`config.mk`:
```
export PLATFORM = ihp-sg13g2
export DESIGN_NAME = stall_ctrl
export DESIGN_NICKNAME = d
export VERILOG_FILES = /design/src/rtl/mips_defs.sv /design/src/rtl/hctrl.sv /design/src/rtl/stall_ctrl.sv
export SDC_FILE = /design/constraint.sdc
export NUM_CORES = 1
export LEC_CHECK = 0
export ABC_AREA = 1
export BUFFER_PORTS_ARGS = -buffer_cell sg13g2_buf_1
export CORE_MARGIN = 22
export CORE_UTILIZATION = 33
export DETAILED_ROUTE_END_ITERATION = 10
export PLACE_DENSITY = 0.67
export SLEW_MARGIN = 40
export SYNTH_ARGS = -nofsm -noshare
export SYNTH_HDL_FRONTEND = slang
export SYNTH_HIERARCHICAL = 1
export SYNTH_SLANG_ARGS = --single-unit
```
`constraint.sdc`:
```
create_clock -name clk -period 4.3 [get_ports clk]
set_input_delay 0.645 -clock clk [delete_from_list [all_inputs] [get_ports clk]]
set_output_delay 0.645 -clock clk [all_outputs]
set_load 0.02 [all_outputs]
```
`src/rtl/mips_defs.sv`:
```
// ============================================================================
// Module : mips_defs (package)
// Brief  : Opcode/funct encodings, Tuse/Tnew constants and the decoded
//          instruction record shared by the hazard controller.
// Rev    : 1.0 - initial release
// ============================================================================
`default_nettype none

package mips_defs;

    localparam logic [5:0] OP_SPECIAL = 6'h00;
    localparam logic [5:0] OP_JAL     = 6'h03;
    localparam logic [5:0] OP_BEQ     = 6'h04;
    localparam logic [5:0] OP_BNE     = 6'h05;
    localparam logic [5:0] OP_BLEZ    = 6'h06;
    localparam logic [5:0] OP_BGTZ    = 6'h07;
    localparam logic [5:0] OP_ADDI    = 6'h08;
    localparam logic [5:0] OP_ADDIU   = 6'h09;
    localparam logic [5:0] OP_SLTI    = 6'h0a;
    localparam logic [5:0] OP_SLTIU   = 6'h0b;
    localparam logic [5:0] OP_ANDI    = 6'h0c;
    localparam logic [5:0] OP_ORI     = 6'h0d;
    localparam logic [5:0] OP_XORI    = 6'h0e;
    localparam logic [5:0] OP_LUI     = 6'h0f;
    localparam logic [5:0] OP_LB      = 6'h20;
    localparam logic [5:0] OP_LH      = 6'h21;
    localparam logic [5:0] OP_LW      = 6'h23;
    localparam logic [5:0] OP_LBU     = 6'h24;
    localparam logic [5:0] OP_LHU     = 6'h25;
    localparam logic [5:0] OP_SB      = 6'h28;
    localparam logic [5:0] OP_SH      = 6'h29;
    localparam logic [5:0] OP_SW      = 6'h2b;

    localparam logic [5:0] FN_JR      = 6'h08;
    localparam logic [5:0] FN_MFHI    = 6'h10;
    localparam logic [5:0] FN_MTHI    = 6'h11;
    localparam logic [5:0] FN_MFLO    = 6'h12;
    localparam logic [5:0] FN_MTLO    = 6'h13;
    localparam logic [5:0] FN_MULT    = 6'h18;
    localparam logic [5:0] FN_MULTU   = 6'h19;
    localparam logic [5:0] FN_DIV     = 6'h1a;
    localparam logic [5:0] FN_DIVU    = 6'h1b;
    localparam logic [5:0] FN_ADD     = 6'h20;
    localparam logic [5:0] FN_ADDU    = 6'h21;
    localparam logic [5:0] FN_SUB     = 6'h22;
    localparam logic [5:0] FN_SUBU    = 6'h23;
    localparam logic [5:0] FN_AND     = 6'h24;
    localparam logic [5:0] FN_OR      = 6'h25;
    localparam logic [5:0] FN_XOR     = 6'h26;
    localparam logic [5:0] FN_NOR     = 6'h27;
    localparam logic [5:0] FN_SLT     = 6'h2a;
    localparam logic [5:0] FN_SLTU    = 6'h2b;

    // TUSE_NONE exceeds every Tnew, so an unread source can never stall
    localparam logic [1:0] TUSE_0    = 2'd0;
    localparam logic [1:0] TUSE_1    = 2'd1;
    localparam logic [1:0] TUSE_2    = 2'd2;
    localparam logic [1:0] TUSE_NONE = 2'd3;
    localparam logic [1:0] TNEW_0    = 2'd0;
    localparam logic [1:0] TNEW_1    = 2'd1;
    localparam logic [1:0] TNEW_2    = 2'd2;

    localparam logic [4:0] REG_RA = 5'd31;

    typedef enum logic [3:0] {
        IC_OTHER  = 4'd0,
        IC_CAL_R  = 4'd1,
        IC_CAL_I  = 4'd2,
        IC_LOAD   = 4'd3,
        IC_STORE  = 4'd4,
        IC_BRANCH = 4'd5,
        IC_JR     = 4'd6,
        IC_JAL    = 4'd7,
        IC_MD     = 4'd8,
        IC_HILO   = 4'd9
    } iclass_e;

    typedef struct packed {
        iclass_e    cls;
        logic [4:0] rs;
        logic [4:0] rt;
        logic [4:0] dest;
        logic [1:0] tuse_rs;
        logic [1:0] tuse_rt;
        logic [1:0] tnew_e;
        logic [1:0] tnew_m;
    } hinfo_t;

endpackage

`default_nettype wire

```
`src/rtl/hctrl.sv`:
```
// ============================================================================
// Module : hctrl
// Brief  : Instruction classifier with Tuse/Tnew and destination lookup,
//          instanced once per pipeline stage.
// Rev    : 1.0 - initial release
// ============================================================================
`default_nettype none

module hctrl
    import mips_defs::*;
(
    input  logic [31:0] instr_i,
    output hinfo_t      info_o
);

    logic [5:0] w_op;
    logic [5:0] w_fn;
    iclass_e    w_cls;
    logic [4:0] w_dest;
    logic       unused_shamt;

    assign w_op         = instr_i[31:26];
    assign w_fn         = instr_i[5:0];
    assign unused_shamt = ^instr_i[10:6];

    function automatic logic [1:0] tuse_rs_of(input iclass_e c);
        case (c)
            IC_BRANCH, IC_JR:                       return TUSE_0;
            IC_CAL_R, IC_CAL_I, IC_LOAD, IC_STORE:  return TUSE_1;
            default:                                return TUSE_NONE;
        endcase
    endfunction

    function automatic logic [1:0] tuse_rt_of(input iclass_e c);
        case (c)
            IC_BRANCH: return TUSE_0;
            IC_CAL_R:  return TUSE_1;
            IC_STORE:  return TUSE_2;
            default:   return TUSE_NONE;
        endcase
    endfunction

    function automatic logic [1:0] tnew_e_of(input iclass_e c);
        case (c)
            IC_CAL_R, IC_CAL_I, IC_JAL: return TNEW_1;
            IC_LOAD:                    return TNEW_2;
            default:                    return TNEW_0;
        endcase
    endfunction

    function automatic logic [1:0] tnew_m_of(input iclass_e c);
        return (c == IC_LOAD) ? TNEW_1 : TNEW_0;
    endfunction

    always_comb begin
        w_cls = IC_OTHER;
        case (w_op)
            OP_SPECIAL: begin
                case (w_fn)
                    FN_JR:                                  w_cls = IC_JR;
                    FN_MULT, FN_MULTU, FN_DIV, FN_DIVU:     w_cls = IC_MD;
                    FN_MFHI, FN_MTHI, FN_MFLO, FN_MTLO:     w_cls = IC_HILO;
                    FN_ADD, FN_ADDU, FN_SUB, FN_SUBU,
                    FN_AND, FN_OR, FN_XOR, FN_NOR,
                    FN_SLT, FN_SLTU:                        w_cls = IC_CAL_R;
                    default:                                w_cls = IC_OTHER;
                endcase
            end
            OP_JAL:                                 w_cls = IC_JAL;
            OP_BEQ, OP_BNE, OP_BLEZ, OP_BGTZ:       w_cls = IC_BRANCH;
            OP_ADDI, OP_ADDIU, OP_SLTI, OP_SLTIU,
            OP_ANDI, OP_ORI, OP_XORI, OP_LUI:       w_cls = IC_CAL_I;
            OP_LB, OP_LH, OP_LW, OP_LBU, OP_LHU:    w_cls = IC_LOAD;
            OP_SB, OP_SH, OP_SW:                    w_cls = IC_STORE;
            default:                                w_cls = IC_OTHER;
        endcase
    end

    always_comb begin
        case (w_cls)
            IC_CAL_R:          w_dest = instr_i[15:11];
            IC_CAL_I, IC_LOAD: w_dest = instr_i[20:16];
            IC_JAL:            w_dest = REG_RA;
            default:           w_dest = 5'd0;
        endcase
    end

    assign info_o.cls     = w_cls;
    assign info_o.rs      = instr_i[25:21];
    assign info_o.rt      = instr_i[20:16];
    assign info_o.dest    = w_dest;
    assign info_o.tuse_rs = tuse_rs_of(w_cls);
    assign info_o.tuse_rt = tuse_rt_of(w_cls);
    assign info_o.tnew_e  = tnew_e_of(w_cls);
    assign info_o.tnew_m  = tnew_m_of(w_cls);

endmodule

`default_nettype wire

```
`src/rtl/stall_ctrl.sv`:
```
// ============================================================================
// Module : stall_ctrl
// Brief  : D-stage hazard controller: Tuse/Tnew data stalls plus mult/div busy
//          window. Optional stall-cycle counter built when STALL_CNT_EN is defined.
// Rev    : 1.0 - initial release
// ============================================================================
`default_nettype none

module stall_ctrl
    import mips_defs::*;
#(
    parameter int MULT_LAT = 5,
    parameter int DIV_LAT  = 10
) (
    input  logic        clk,
    input  logic        reset,
    input  logic [31:0] instrD,
    input  logic [31:0] instrE,
    input  logic [31:0] instrM,
    output logic        pc_en,
    output logic        ifid_en,
    output logic        idex_clr,
    output logic        md_busy,
    output logic [31:0] stall_cycles
);

    localparam int CNT_W = $clog2(DIV_LAT);

    hinfo_t           d_info;
    hinfo_t           e_info;
    hinfo_t           m_info;
    logic [CNT_W-1:0] md_cnt_q;
    logic [CNT_W-1:0] md_cnt_d;
    logic             w_md_start;
    logic             w_e_is_div;
    logic             w_md_busy;
    logic             w_stall_data;
    logic             w_stall_md;
    logic             w_stall;
    logic             unused_info;

    hctrl u_hctrl_d (.instr_i(instrD), .info_o(d_info));
    hctrl u_hctrl_e (.instr_i(instrE), .info_o(e_info));
    hctrl u_hctrl_m (.instr_i(instrM), .info_o(m_info));

    assign unused_info = ^{d_info.dest, d_info.tnew_e, d_info.tnew_m,
                           e_info.rs, e_info.rt, e_info.tuse_rs, e_info.tuse_rt, e_info.tnew_m,
                           m_info.cls, m_info.rs, m_info.rt, m_info.tuse_rs, m_info.tuse_rt,
                           m_info.tnew_e};

    function automatic logic src_hazard(input logic [4:0] src, input logic [1:0] tuse,
                                        input hinfo_t e, input hinfo_t m);
        return (src != 5'd0) &&
               (((src == e.dest) && (tuse < e.tnew_e)) ||
                ((src == m.dest) && (tuse < m.tnew_m)));
    endfunction

    assign w_stall_data = src_hazard(d_info.rs, d_info.tuse_rs, e_info, m_info) |
                          src_hazard(d_info.rt, d_info.tuse_rt, e_info, m_info);

    assign w_md_start = (e_info.cls == IC_MD);
    assign w_e_is_div = (instrE[5:0] == FN_DIV) || (instrE[5:0] == FN_DIVU);
    assign w_md_busy  = w_md_start | (md_cnt_q != '0);
    assign w_stall_md = w_md_busy & ((d_info.cls == IC_MD) || (d_info.cls == IC_HILO));

    // Reset overrides every hold/bubble request in the same cycle
    assign w_stall  = ~reset & (w_stall_data | w_stall_md);
    assign pc_en    = ~w_stall;
    assign ifid_en  = ~w_stall;
    assign idex_clr = w_stall;
    assign md_busy  = ~reset & w_md_busy;

    // A fresh start reloads even if the window is still open
    always_comb begin
        md_cnt_d = md_cnt_q;
        if (w_md_start) begin
            md_cnt_d = w_e_is_div ? CNT_W'(DIV_LAT - 1) : CNT_W'(MULT_LAT - 1);
        end else if (md_cnt_q != '0) begin
            md_cnt_d = md_cnt_q - CNT_W'(1);
        end
    end

    always_ff @(posedge clk) begin
        if (reset) begin
            md_cnt_q <= '0;
        end else begin
            md_cnt_q <= md_cnt_d;
        end
    end

`ifdef STALL_CNT_EN
    logic [31:0] stall_cycles_q;

    always_ff @(posedge clk) begin
        if (reset) begin
            stall_cycles_q <= 32'd0;
        end else if (w_stall) begin
            stall_cycles_q <= stall_cycles_q + 32'd1;
        end
    end

    assign stall_cycles = stall_cycles_q;
`else
    assign stall_cycles = 32'd0;
`endif

endmodule

`default_nettype wire
```
==> results of run 1 <==
==> metrics by stage <==
step                      util, %  cell area [sq um]  std cells
final                       39.48               3335        383
after global routing        39.48               3335        383
after CTS                   39.48               3335        383
after detailed placement    38.96               3291        380
after global placement      38.96               3291        380
after floorplan                 -               3133        356
==> final timing paths <==
check | to | start
worst min register to register | md_cnt_q[3]$_SDFFE_PP0P_ | md_cnt_q[3]$_SDFFE_PP0P_
worst max register to register | md_cnt_q[0]$_SDFFE_PP0P_ | md_cnt_q[0]$_SDFFE_PP0P_
worst min-delay path | md_cnt_q[3]$_SDFFE_PP0P_ | md_cnt_q[3]$_SDFFE_PP0P_
worst max-delay path | idex_clr | instrE[31]
==> layout make-up <==
| type | instances | area (sq um) | share of cell area, % |
|---|---|---|---|
| Multi-Input combinational cell | 222 | 2036 | 61.04 |
| Timing Repair Buffer | 70 | 508.0 | 15.23 |
| Inverter | 47 | 283.0 | 8.487 |
| Tie cell | 37 | 268.5 | 8.052 |
| Sequential cell | 4 | 196.0 | 5.876 |
| Clock buffer | 3 | 43.55 | 1.306 |
==> tightest hold or removal path, stage by stage (launching register included) <==
cell,delay (ns)
dfrbpq_1,0.17
a21oi_1,0.08
nor2_1,0.04
==> routing by layer <==
metal	share of wire (%)	global-route usage, %	routed length (microns)
Metal3	40	7.496	2897
Metal5	0	0	0
Metal4	1.2	0	84
Metal2	58	13.66	4175
==> where the power goes <==
group	total, mW	internal [mW]	switching [mW]
logic	0.134	0.0508	0.0828
clock network	0.0356	0.0253	0.00998
registers	0.0714	0.0669	0.00453
total	0.241	0.143	0.0973
==> layout by cell type (no fill, tap or decap), types with 6 or more instances in the layout <==
cell type   n
nand2_1    67
nor3_1      8
xnor2_1    12
inv_1      34
buf_1      70
nor2_2     11
nor2_1     34
nand3_1    26
nand2_2    17
a21oi_1    15
inv_2      12
nor3_2      6
tielo      33
nand2b_1    8
==> impl_metrics.toml, run 1 <==
[drt]
ant_nets = 0
vias = 1728
drc_errors = 0
wl_microns = 7158
drt_iter0_drc = 59
wire_per_inst_microns = 18.69
drt_first_pass_iters = 4
viasPerCell = 4.512

[power_and_ir_drop]
p_per_area_nw_per_um2 = 72.15
finalPower_uw = 240.6
peakVddDrop_uv = 1094
leakage_nw = 325.5

[timing]
maxSlewHeadroom_pct = 88.44
fmax_mhz = 378.2
period_share_pct = 61.49
finalSetupViolCount = 0
rsz0062_at_grt = "no"
worst_hold_slack_ns = 0.3255
worstMarginPinSlew_ns = 0.2897
final_max_slew_viol_count = 0
final-hold-violation-count = 0
setup_slack_ns = 1.656
min_period_ns = 2.644
finClkSkew_ns = 0.0003275
setup_tns_ns = 0
drv_fanout = 0

[floorplanning]
io_pins = 134
chipWidth_microns = 137.5
die_height_microns = 137.5
taps = 0
start_util_pct = 34.17
coreArea_sq_um = 8448
rows = 24
die-area_sq_um = 18910

[cts]
clock_latency_ns = 0.15
cts-resized-gates = 0
clk_pin_slew_ns = 0.03
cts-root-buf = "buf_4"
cts.sinks = 4
cts_max_level = 1
cts_hold_buf = 0
clockBufferDepth = 2
cts-buffers-inserted = 3
cts_tree = "built"
cts_post_setup_buffers_inserted = 0

[worst_setup_path]
arrival_ns = 2.00
ff2ff_path_depth = 6
critPathKind = "input port to output port"
rrSetupSlack_ns = 3.50
required_ns = 3.65
cp_slowest_cell = "nor3_2"
cp-start-kind = "input port"
critical-path-top-delay-family = "simple AND/OR/NAND/NOR gates"
critical_path_buf_inv_count = 2
critPathMostFrequentCell = "nand2_1"
max_stage_delay_ns = 0.22
crit_chain = "buf_1 > nor2_2 > nand2_2 > nor3_2 > nand3_1 > nand2_1 > xnor2_1 > nand2_1 > nor2_1 > nand2_1 > nand2_1 > nand2_2 > nor2b_2 > nor2b_2 > buf_1"
path_max_fanout = 6
cp.depth = 15
cp-end-kind = "output port"

[synth]
synth.cell_area_sq_um = 2887
synthCells = 322
yosysWarnings = 6
syn_avg_cell_area_sq_um = 8.965

[layout]
reg_top3 = "md_cnt_q: 4 flops"
fillers = 582
nets = 483
num_antenna_cells = 0
largest_register = "md_cnt_q"
final_layout_size_suffix_gt1_share_pct = 13.84
area_delta_synth_final_pct = 15.52
largest_register_ffs = 4

[outcome]
status = "finished, final reports clean"

[grt]
grt_usage_pct = 5.094
grt_pass1_vias = 1782
grt_max_degree = 8
antenna_found_initial = 0
grt_pass1_wl_microns = 10990
grt-ovfl-total = 0

[placed_design]
dp_hpwl_microns = 6662
io_buffers = 70
gp_congestion = 0.5459
dp_slack_ns = 1.648

[worst_hold_path]
hold_path.class = "register to register"
hold_depth = 2

[flow_run]
max-cap-violations = 0
No activity file was read; power rests on OpenSTA's default activity.
==> run 2, diff against run 1 <==
- clock period: 4.3 -> 2.6 ns (I/O delays scaled with it)
==> run 2 against run 1 <==
Non-clock buffer count did not move. Clock skew barely moved. Power rose by 65%. Routed wire length rose by 0.13%. Critical endpoint unchanged. Largest power group unchanged. Highest routed layer unchanged.
==> impl_metrics.toml, run 2 (same netlist as run 1, synthesis figures left out) <==
[outcome]
status = "finished, final reports clean"

[timing]
setup_tns_ns = 0
period_share_pct = 81.74
worstMarginPinSlew_ns = 0.2727
finClkSkew_ns = 0.00005246
min_period_ns = 2.125
rsz0062_at_grt = "no"
fmax_mhz = 470.6
drv_fanout = 0
finalSetupViolCount = 0
final-hold-violation-count = 0
final_max_slew_viol_count = 0
maxSlewHeadroom_pct = 89.12

[cts]
clockBufferDepth = 2
cts.sinks = 4
clk_pin_slew_ns = 0.03
cts_post_setup_buffers_inserted = 0
cts_max_level = 1
cts_tree = "built"
cts_hold_buf = 0
cts-root-buf = "buf_4"
cts-resized-gates = 0
clock_latency_ns = 0.15
cts-buffers-inserted = 3

[worst_setup_path]
path_max_fanout = 6
required_ns = 2.21
arrival_ns = 1.74
rr_endpoint = "md_cnt_q[0]$_SDFFE_PP0P_"
cp-start-kind = "input port"
timing.rr.start = "md_cnt_q[0]$_SDFFE_PP0P_"
rrSetupSlack_ns = 1.81
ff2ff_path_depth = 6
cp-end-kind = "output port"
critPathKind = "input port to output port"

[layout]
final_layout_size_suffix_gt1_share_pct = 13.84
largest_register = "md_cnt_q"
final_common_cell = "buf_1"
num_antenna_cells = 0
final_cell_mix = "70 x buf_1, 67 x nand2_1, 34 x nor2_1, 34 x inv_1, 33 x tielo"
reg_top3 = "md_cnt_q: 4 flops"
nets = 483
area_delta_synth_final_pct = 15.52
seqCellArea_sq_um = 196.0
fillers = 612
largest_register_ffs = 4
multiInputGateArea_sq_um = 2036
fin_util_pct = 39.48

[drt]
wire_per_inst_microns = 18.71
drt_first_pass_iters = 4
ant_nets = 0
vias = 1734
drt_iter0_drc = 57
drc_errors = 0
viasPerCell = 4.527
wl_microns = 7167

[placed_design]
gp_congestion = 0.5457
io_buffers = 70
dp_hpwl_microns = 6663

[worst_hold_path]
holdCritStartpoint = "md_cnt_q[3]$_SDFFE_PP0P_"
holdPathEnd = "md_cnt_q[3]$_SDFFE_PP0P_"
hold_path.class = "register to register"
hold_depth = 2

[grt]
grt-ovfl-total = 0
grt_pass1_vias = 1825
grt_max_degree = 8
grt_usage_pct = 5.189
antenna_found_initial = 0
grt_pass1_wl_microns = 11330

[power_and_ir_drop]
finalPower_uw = 396.5
peakVddDrop_uv = 2326
leakage_nw = 320.3
p_per_area_nw_per_um2 = 118.9

[floorplanning]
coreArea_sq_um = 8448
chipWidth_microns = 137.5
rows = 24
taps = 0
start_util_pct = 34.17
io_pins = 134
die-area_sq_um = 18910
die_height_microns = 137.5

[flow_run]
max-cap-violations = 0
[run 2: cell type report]
| type | instances | share of cell area (%) |
|---|---|---|
| clock buffers | 3 | 1.306 |
| inverters | 47 | 8.487 |
| multi-input cells | 222 | 61.04 |
| flip-flops and latches | 4 | 5.876 |
| tie cells | 37 | 8.052 |
| repair buffers | 70 | 15.23 |
[run 2: power by group]
part	internal, mW	switching (mW)	total [mW]
Sequential	0.111	0.00723	0.118
Clock	0.0418	0.0161	0.0582
Combinational	0.0840	0.136	0.220
Total	0.236	0.160	0.397
[run 2: how the worst max path moves through the flow]
stage,startpoint,endpoint,slack (ns),depth (start not counted)
floorplan,instrE[31],pc_en,0.69,14
global placement,instrE[31],idex_clr,0.49,15
detailed placement,instrE[31],idex_clr,0.46,15
CTS,instrE[31],idex_clr,0.46,15
global route,instrE[3],idex_clr,0.30,15
finish,instrE[31],idex_clr,0.47,15
[run 2: through the flow]
stage	hold WS [ns]	worst slack [ns]	std cells	cell area [sq um]
global placement	0.3030	0.4867	380	3291
CTS	0.3255	0.4558	383	3335
floorplan	0.2904	0.6860	356	3133
global route	0.3473	0.3001	383	3335
detailed placement	0.3168	0.4572	380	3291
finish	0.3218	0.4749	383	3335
[run 2: worst max-delay path, stage by stage]
cell     delay [ns]
buf_1          0.09
nor2_2         0.08
nand2_2        0.08
nor3_2         0.22
nand3_1        0.12
nand2_1        0.10
xnor2_1        0.11
nand2_1        0.07
nor2_1         0.06
nand2_1        0.06
nand2_1        0.05
nand2_2        0.06
nor2b_2        0.09
nor2b_2        0.04
buf_1          0.13
[run 2: per-layer routing]
| metal | GRT usage [%] | wire, microns | vias to the layer above |
|---|---|---|---|
| Metal5 | 0 | 0 | - |
| Metal4 | 0 | 54 | 0 |
| Metal3 | 7.533 | 2869 | 25 |
| Metal2 | 14.06 | 4243 | 678 |
| Metal1 | - | - | 1031 |
==> run 3, diff against run 2 <==
- clock period: 2.6 -> 2.1 ns (I/O delays scaled with it)
==> run 3 against run 2 <==
Die area unchanged. Combinational power up 25%. Clock skew up 0.0011 ns. Routed wire length up 0.40%. Critical path depth up 1. Via count down 1.4%. Worst setup slack worse by 0.31 ns. Clock power up 24%. Critical endpoint is now ifid_en. Largest cell class unchanged. Largest power group unchanged.
==> impl_metrics.toml, run 3 (same netlist as run 1, synthesis figures left out) <==
[outcome]
status = "finished, final reports clean"

[layout]
largest_register_ffs = 4
num_antenna_cells = 0
nets = 486
final_cell_mix = "73 x buf_1, 66 x nand2_1, 34 x nor2_1, 34 x inv_1, 33 x tielo"
final_common_cell = "buf_1"
largest_register = "md_cnt_q"
area_delta_synth_final_pct = 16.53
reg_top3 = "md_cnt_q: 4 flops"
design_area_sq_um = 3364
final_layout_size_suffix_gt1_share_pct = 14.25
instances_no_fill = 386

[worst_hold_path]
hold_path.class = "register to register"

[placed_design]
dp_hpwl_microns = 6631
dpl_cell_area_sq_um = 3299
io_buffers = 70
gp_congestion = 0.5469
dpl.cell_count = 381
dp_slack_ns = 0.1139

[timing]
finClkSkew_ns = 0.001138
min_period_ns = 1.937
rsz0062_at_grt = "no"
worstMarginPinSlew_ns = 0.2253
maxSlewHeadroom_pct = 91.01
setup_slack_ns = 0.1626
period_share_pct = 92.26
final-hold-violation-count = 0
drv_fanout = 0
setup_tns_ns = 0
fmax_mhz = 516.1
final_max_slew_viol_count = 0
finalSetupViolCount = 0

[drt]
drt_first_pass_iters = 4
drc_errors = 0
drt_iter0_drc = 85
ant_nets = 0
wl_microns = 7196
viasPerCell = 4.427
vias = 1709
wire_per_inst_microns = 18.64

[worst_setup_path]
required_ns = 1.78
cp-end-kind = "output port"
arrival_ns = 1.62
critPathKind = "input port to output port"
path_max_fanout = 5
cp-start-kind = "input port"

[cts]
cts_max_level = 1
cts_hold_buf = 0
clk_pin_slew_ns = 0.03
cts_tree = "built"
clock_latency_ns = 0.15
cts-root-buf = "buf_4"
cts.sinks = 4
clockBufferDepth = 2
cts-buffers-inserted = 3

[floorplanning]
rows = 24
taps = 0
coreArea_sq_um = 8448
io_pins = 134
die_height_microns = 137.5
chipWidth_microns = 137.5
start_util_pct = 34.17
die-area_sq_um = 18910

[grt]
grt_usage_pct = 5.110
grt_pass1_vias = 1826
grt_max_degree = 8
grt-ovfl-total = 0
antenna_found_initial = 0
grt_pass1_wl_microns = 11170

[power_and_ir_drop]
seqPwrFrac_pct = 29.6
internal-power_uw = 293.6
p_sw_uw = 198.5
clkPwrFrac_pct = 14.6
p_comb_share_pct = 55.7
peakVddDrop_uv = 1923
p_per_area_nw_per_um2 = 146.4
leakage_nw = 319.3
switching_share_pct = 40.31
finalPower_uw = 492.5

[flow_run]
max-cap-violations = 0
[run 3: cell count changes in the layout (fill, tap and decap cells not counted), sizes merged]
cell	previous run	this run
buf	73	76
[run 3: worst paths after layout]
kind         depth (start not counted)  slack [ns]                  endpoint                     start
max                                 16        0.16                   ifid_en                instrM[27]
min                                  2        0.33  md_cnt_q[3]$_SDFFE_PP0P_  md_cnt_q[3]$_SDFFE_PP0P_
max reg2reg                          6        1.30  md_cnt_q[0]$_SDFFE_PP0P_  md_cnt_q[0]$_SDFFE_PP0P_
min reg2reg                          2        0.33  md_cnt_q[3]$_SDFFE_PP0P_  md_cnt_q[3]$_SDFFE_PP0P_
[run 3: critical path, cell delays in order]
cell and delay [ns]:
buf_1 0.07, nor2_1 0.08, nand2_2 0.06, nor3_2 0.16
buf_1 0.11, nand3_1 0.07, nand2_1 0.08, xnor2_1 0.10
nand2_1 0.07, nor2_1 0.08, nand2_1 0.06, nand2_1 0.05
nand2_2 0.06, nand3_1 0.05, nand2_1 0.07, buf_1 0.13
[run 3: power by group through the flow]
stage               Sequential (mW)  Clock (mW)  Combinational (mW)
floorplan                     0.145           0               0.219
global placement              0.146           0               0.265
detailed placement            0.147           0               0.270
CTS                           0.146      0.0740               0.272
global route                  0.147      0.0785               0.305
finish                        0.146      0.0721               0.274
[run 3: timing repair]
item,4_1_cts,5_1_grt
setup buffers,0,2
resized for setup,0,2
endpoints found under the hold margin,0,0
setup endpoints to repair,0,3
[run 3: layout make-up]
| cell class | count | area (sq um) |
|---|---|---|
| Inverter | 47 | 283.0 |
| Tie cell | 37 | 268.5 |
| Timing Repair Buffer | 73 | 529.8 |
| Clock buffer | 3 | 43.55 |
| Fill cell | 604 | 5084 |
| Sequential cell | 4 | 196.0 |
| Multi-Input combinational cell | 222 | 2043 |
[run 3: stage by stage]
stage,hold WS [ns],util (%)
floorplan,0.2904,-
global placement,0.3029,39.05
detailed placement,0.3252,39.05
CTS,0.3330,39.56
global route,0.3481,39.82
finish,0.3335,39.82
[run 3: layer usage]
layer   global-route usage (%)  routed length [microns]  vias to the layer above
Metal3                   7.533                     2867                        8
Metal5                       0                        0                        -
Metal1                       -                        -                     1037
Metal2                   13.69                     4304                      664
Metal4                       0                       24                        0
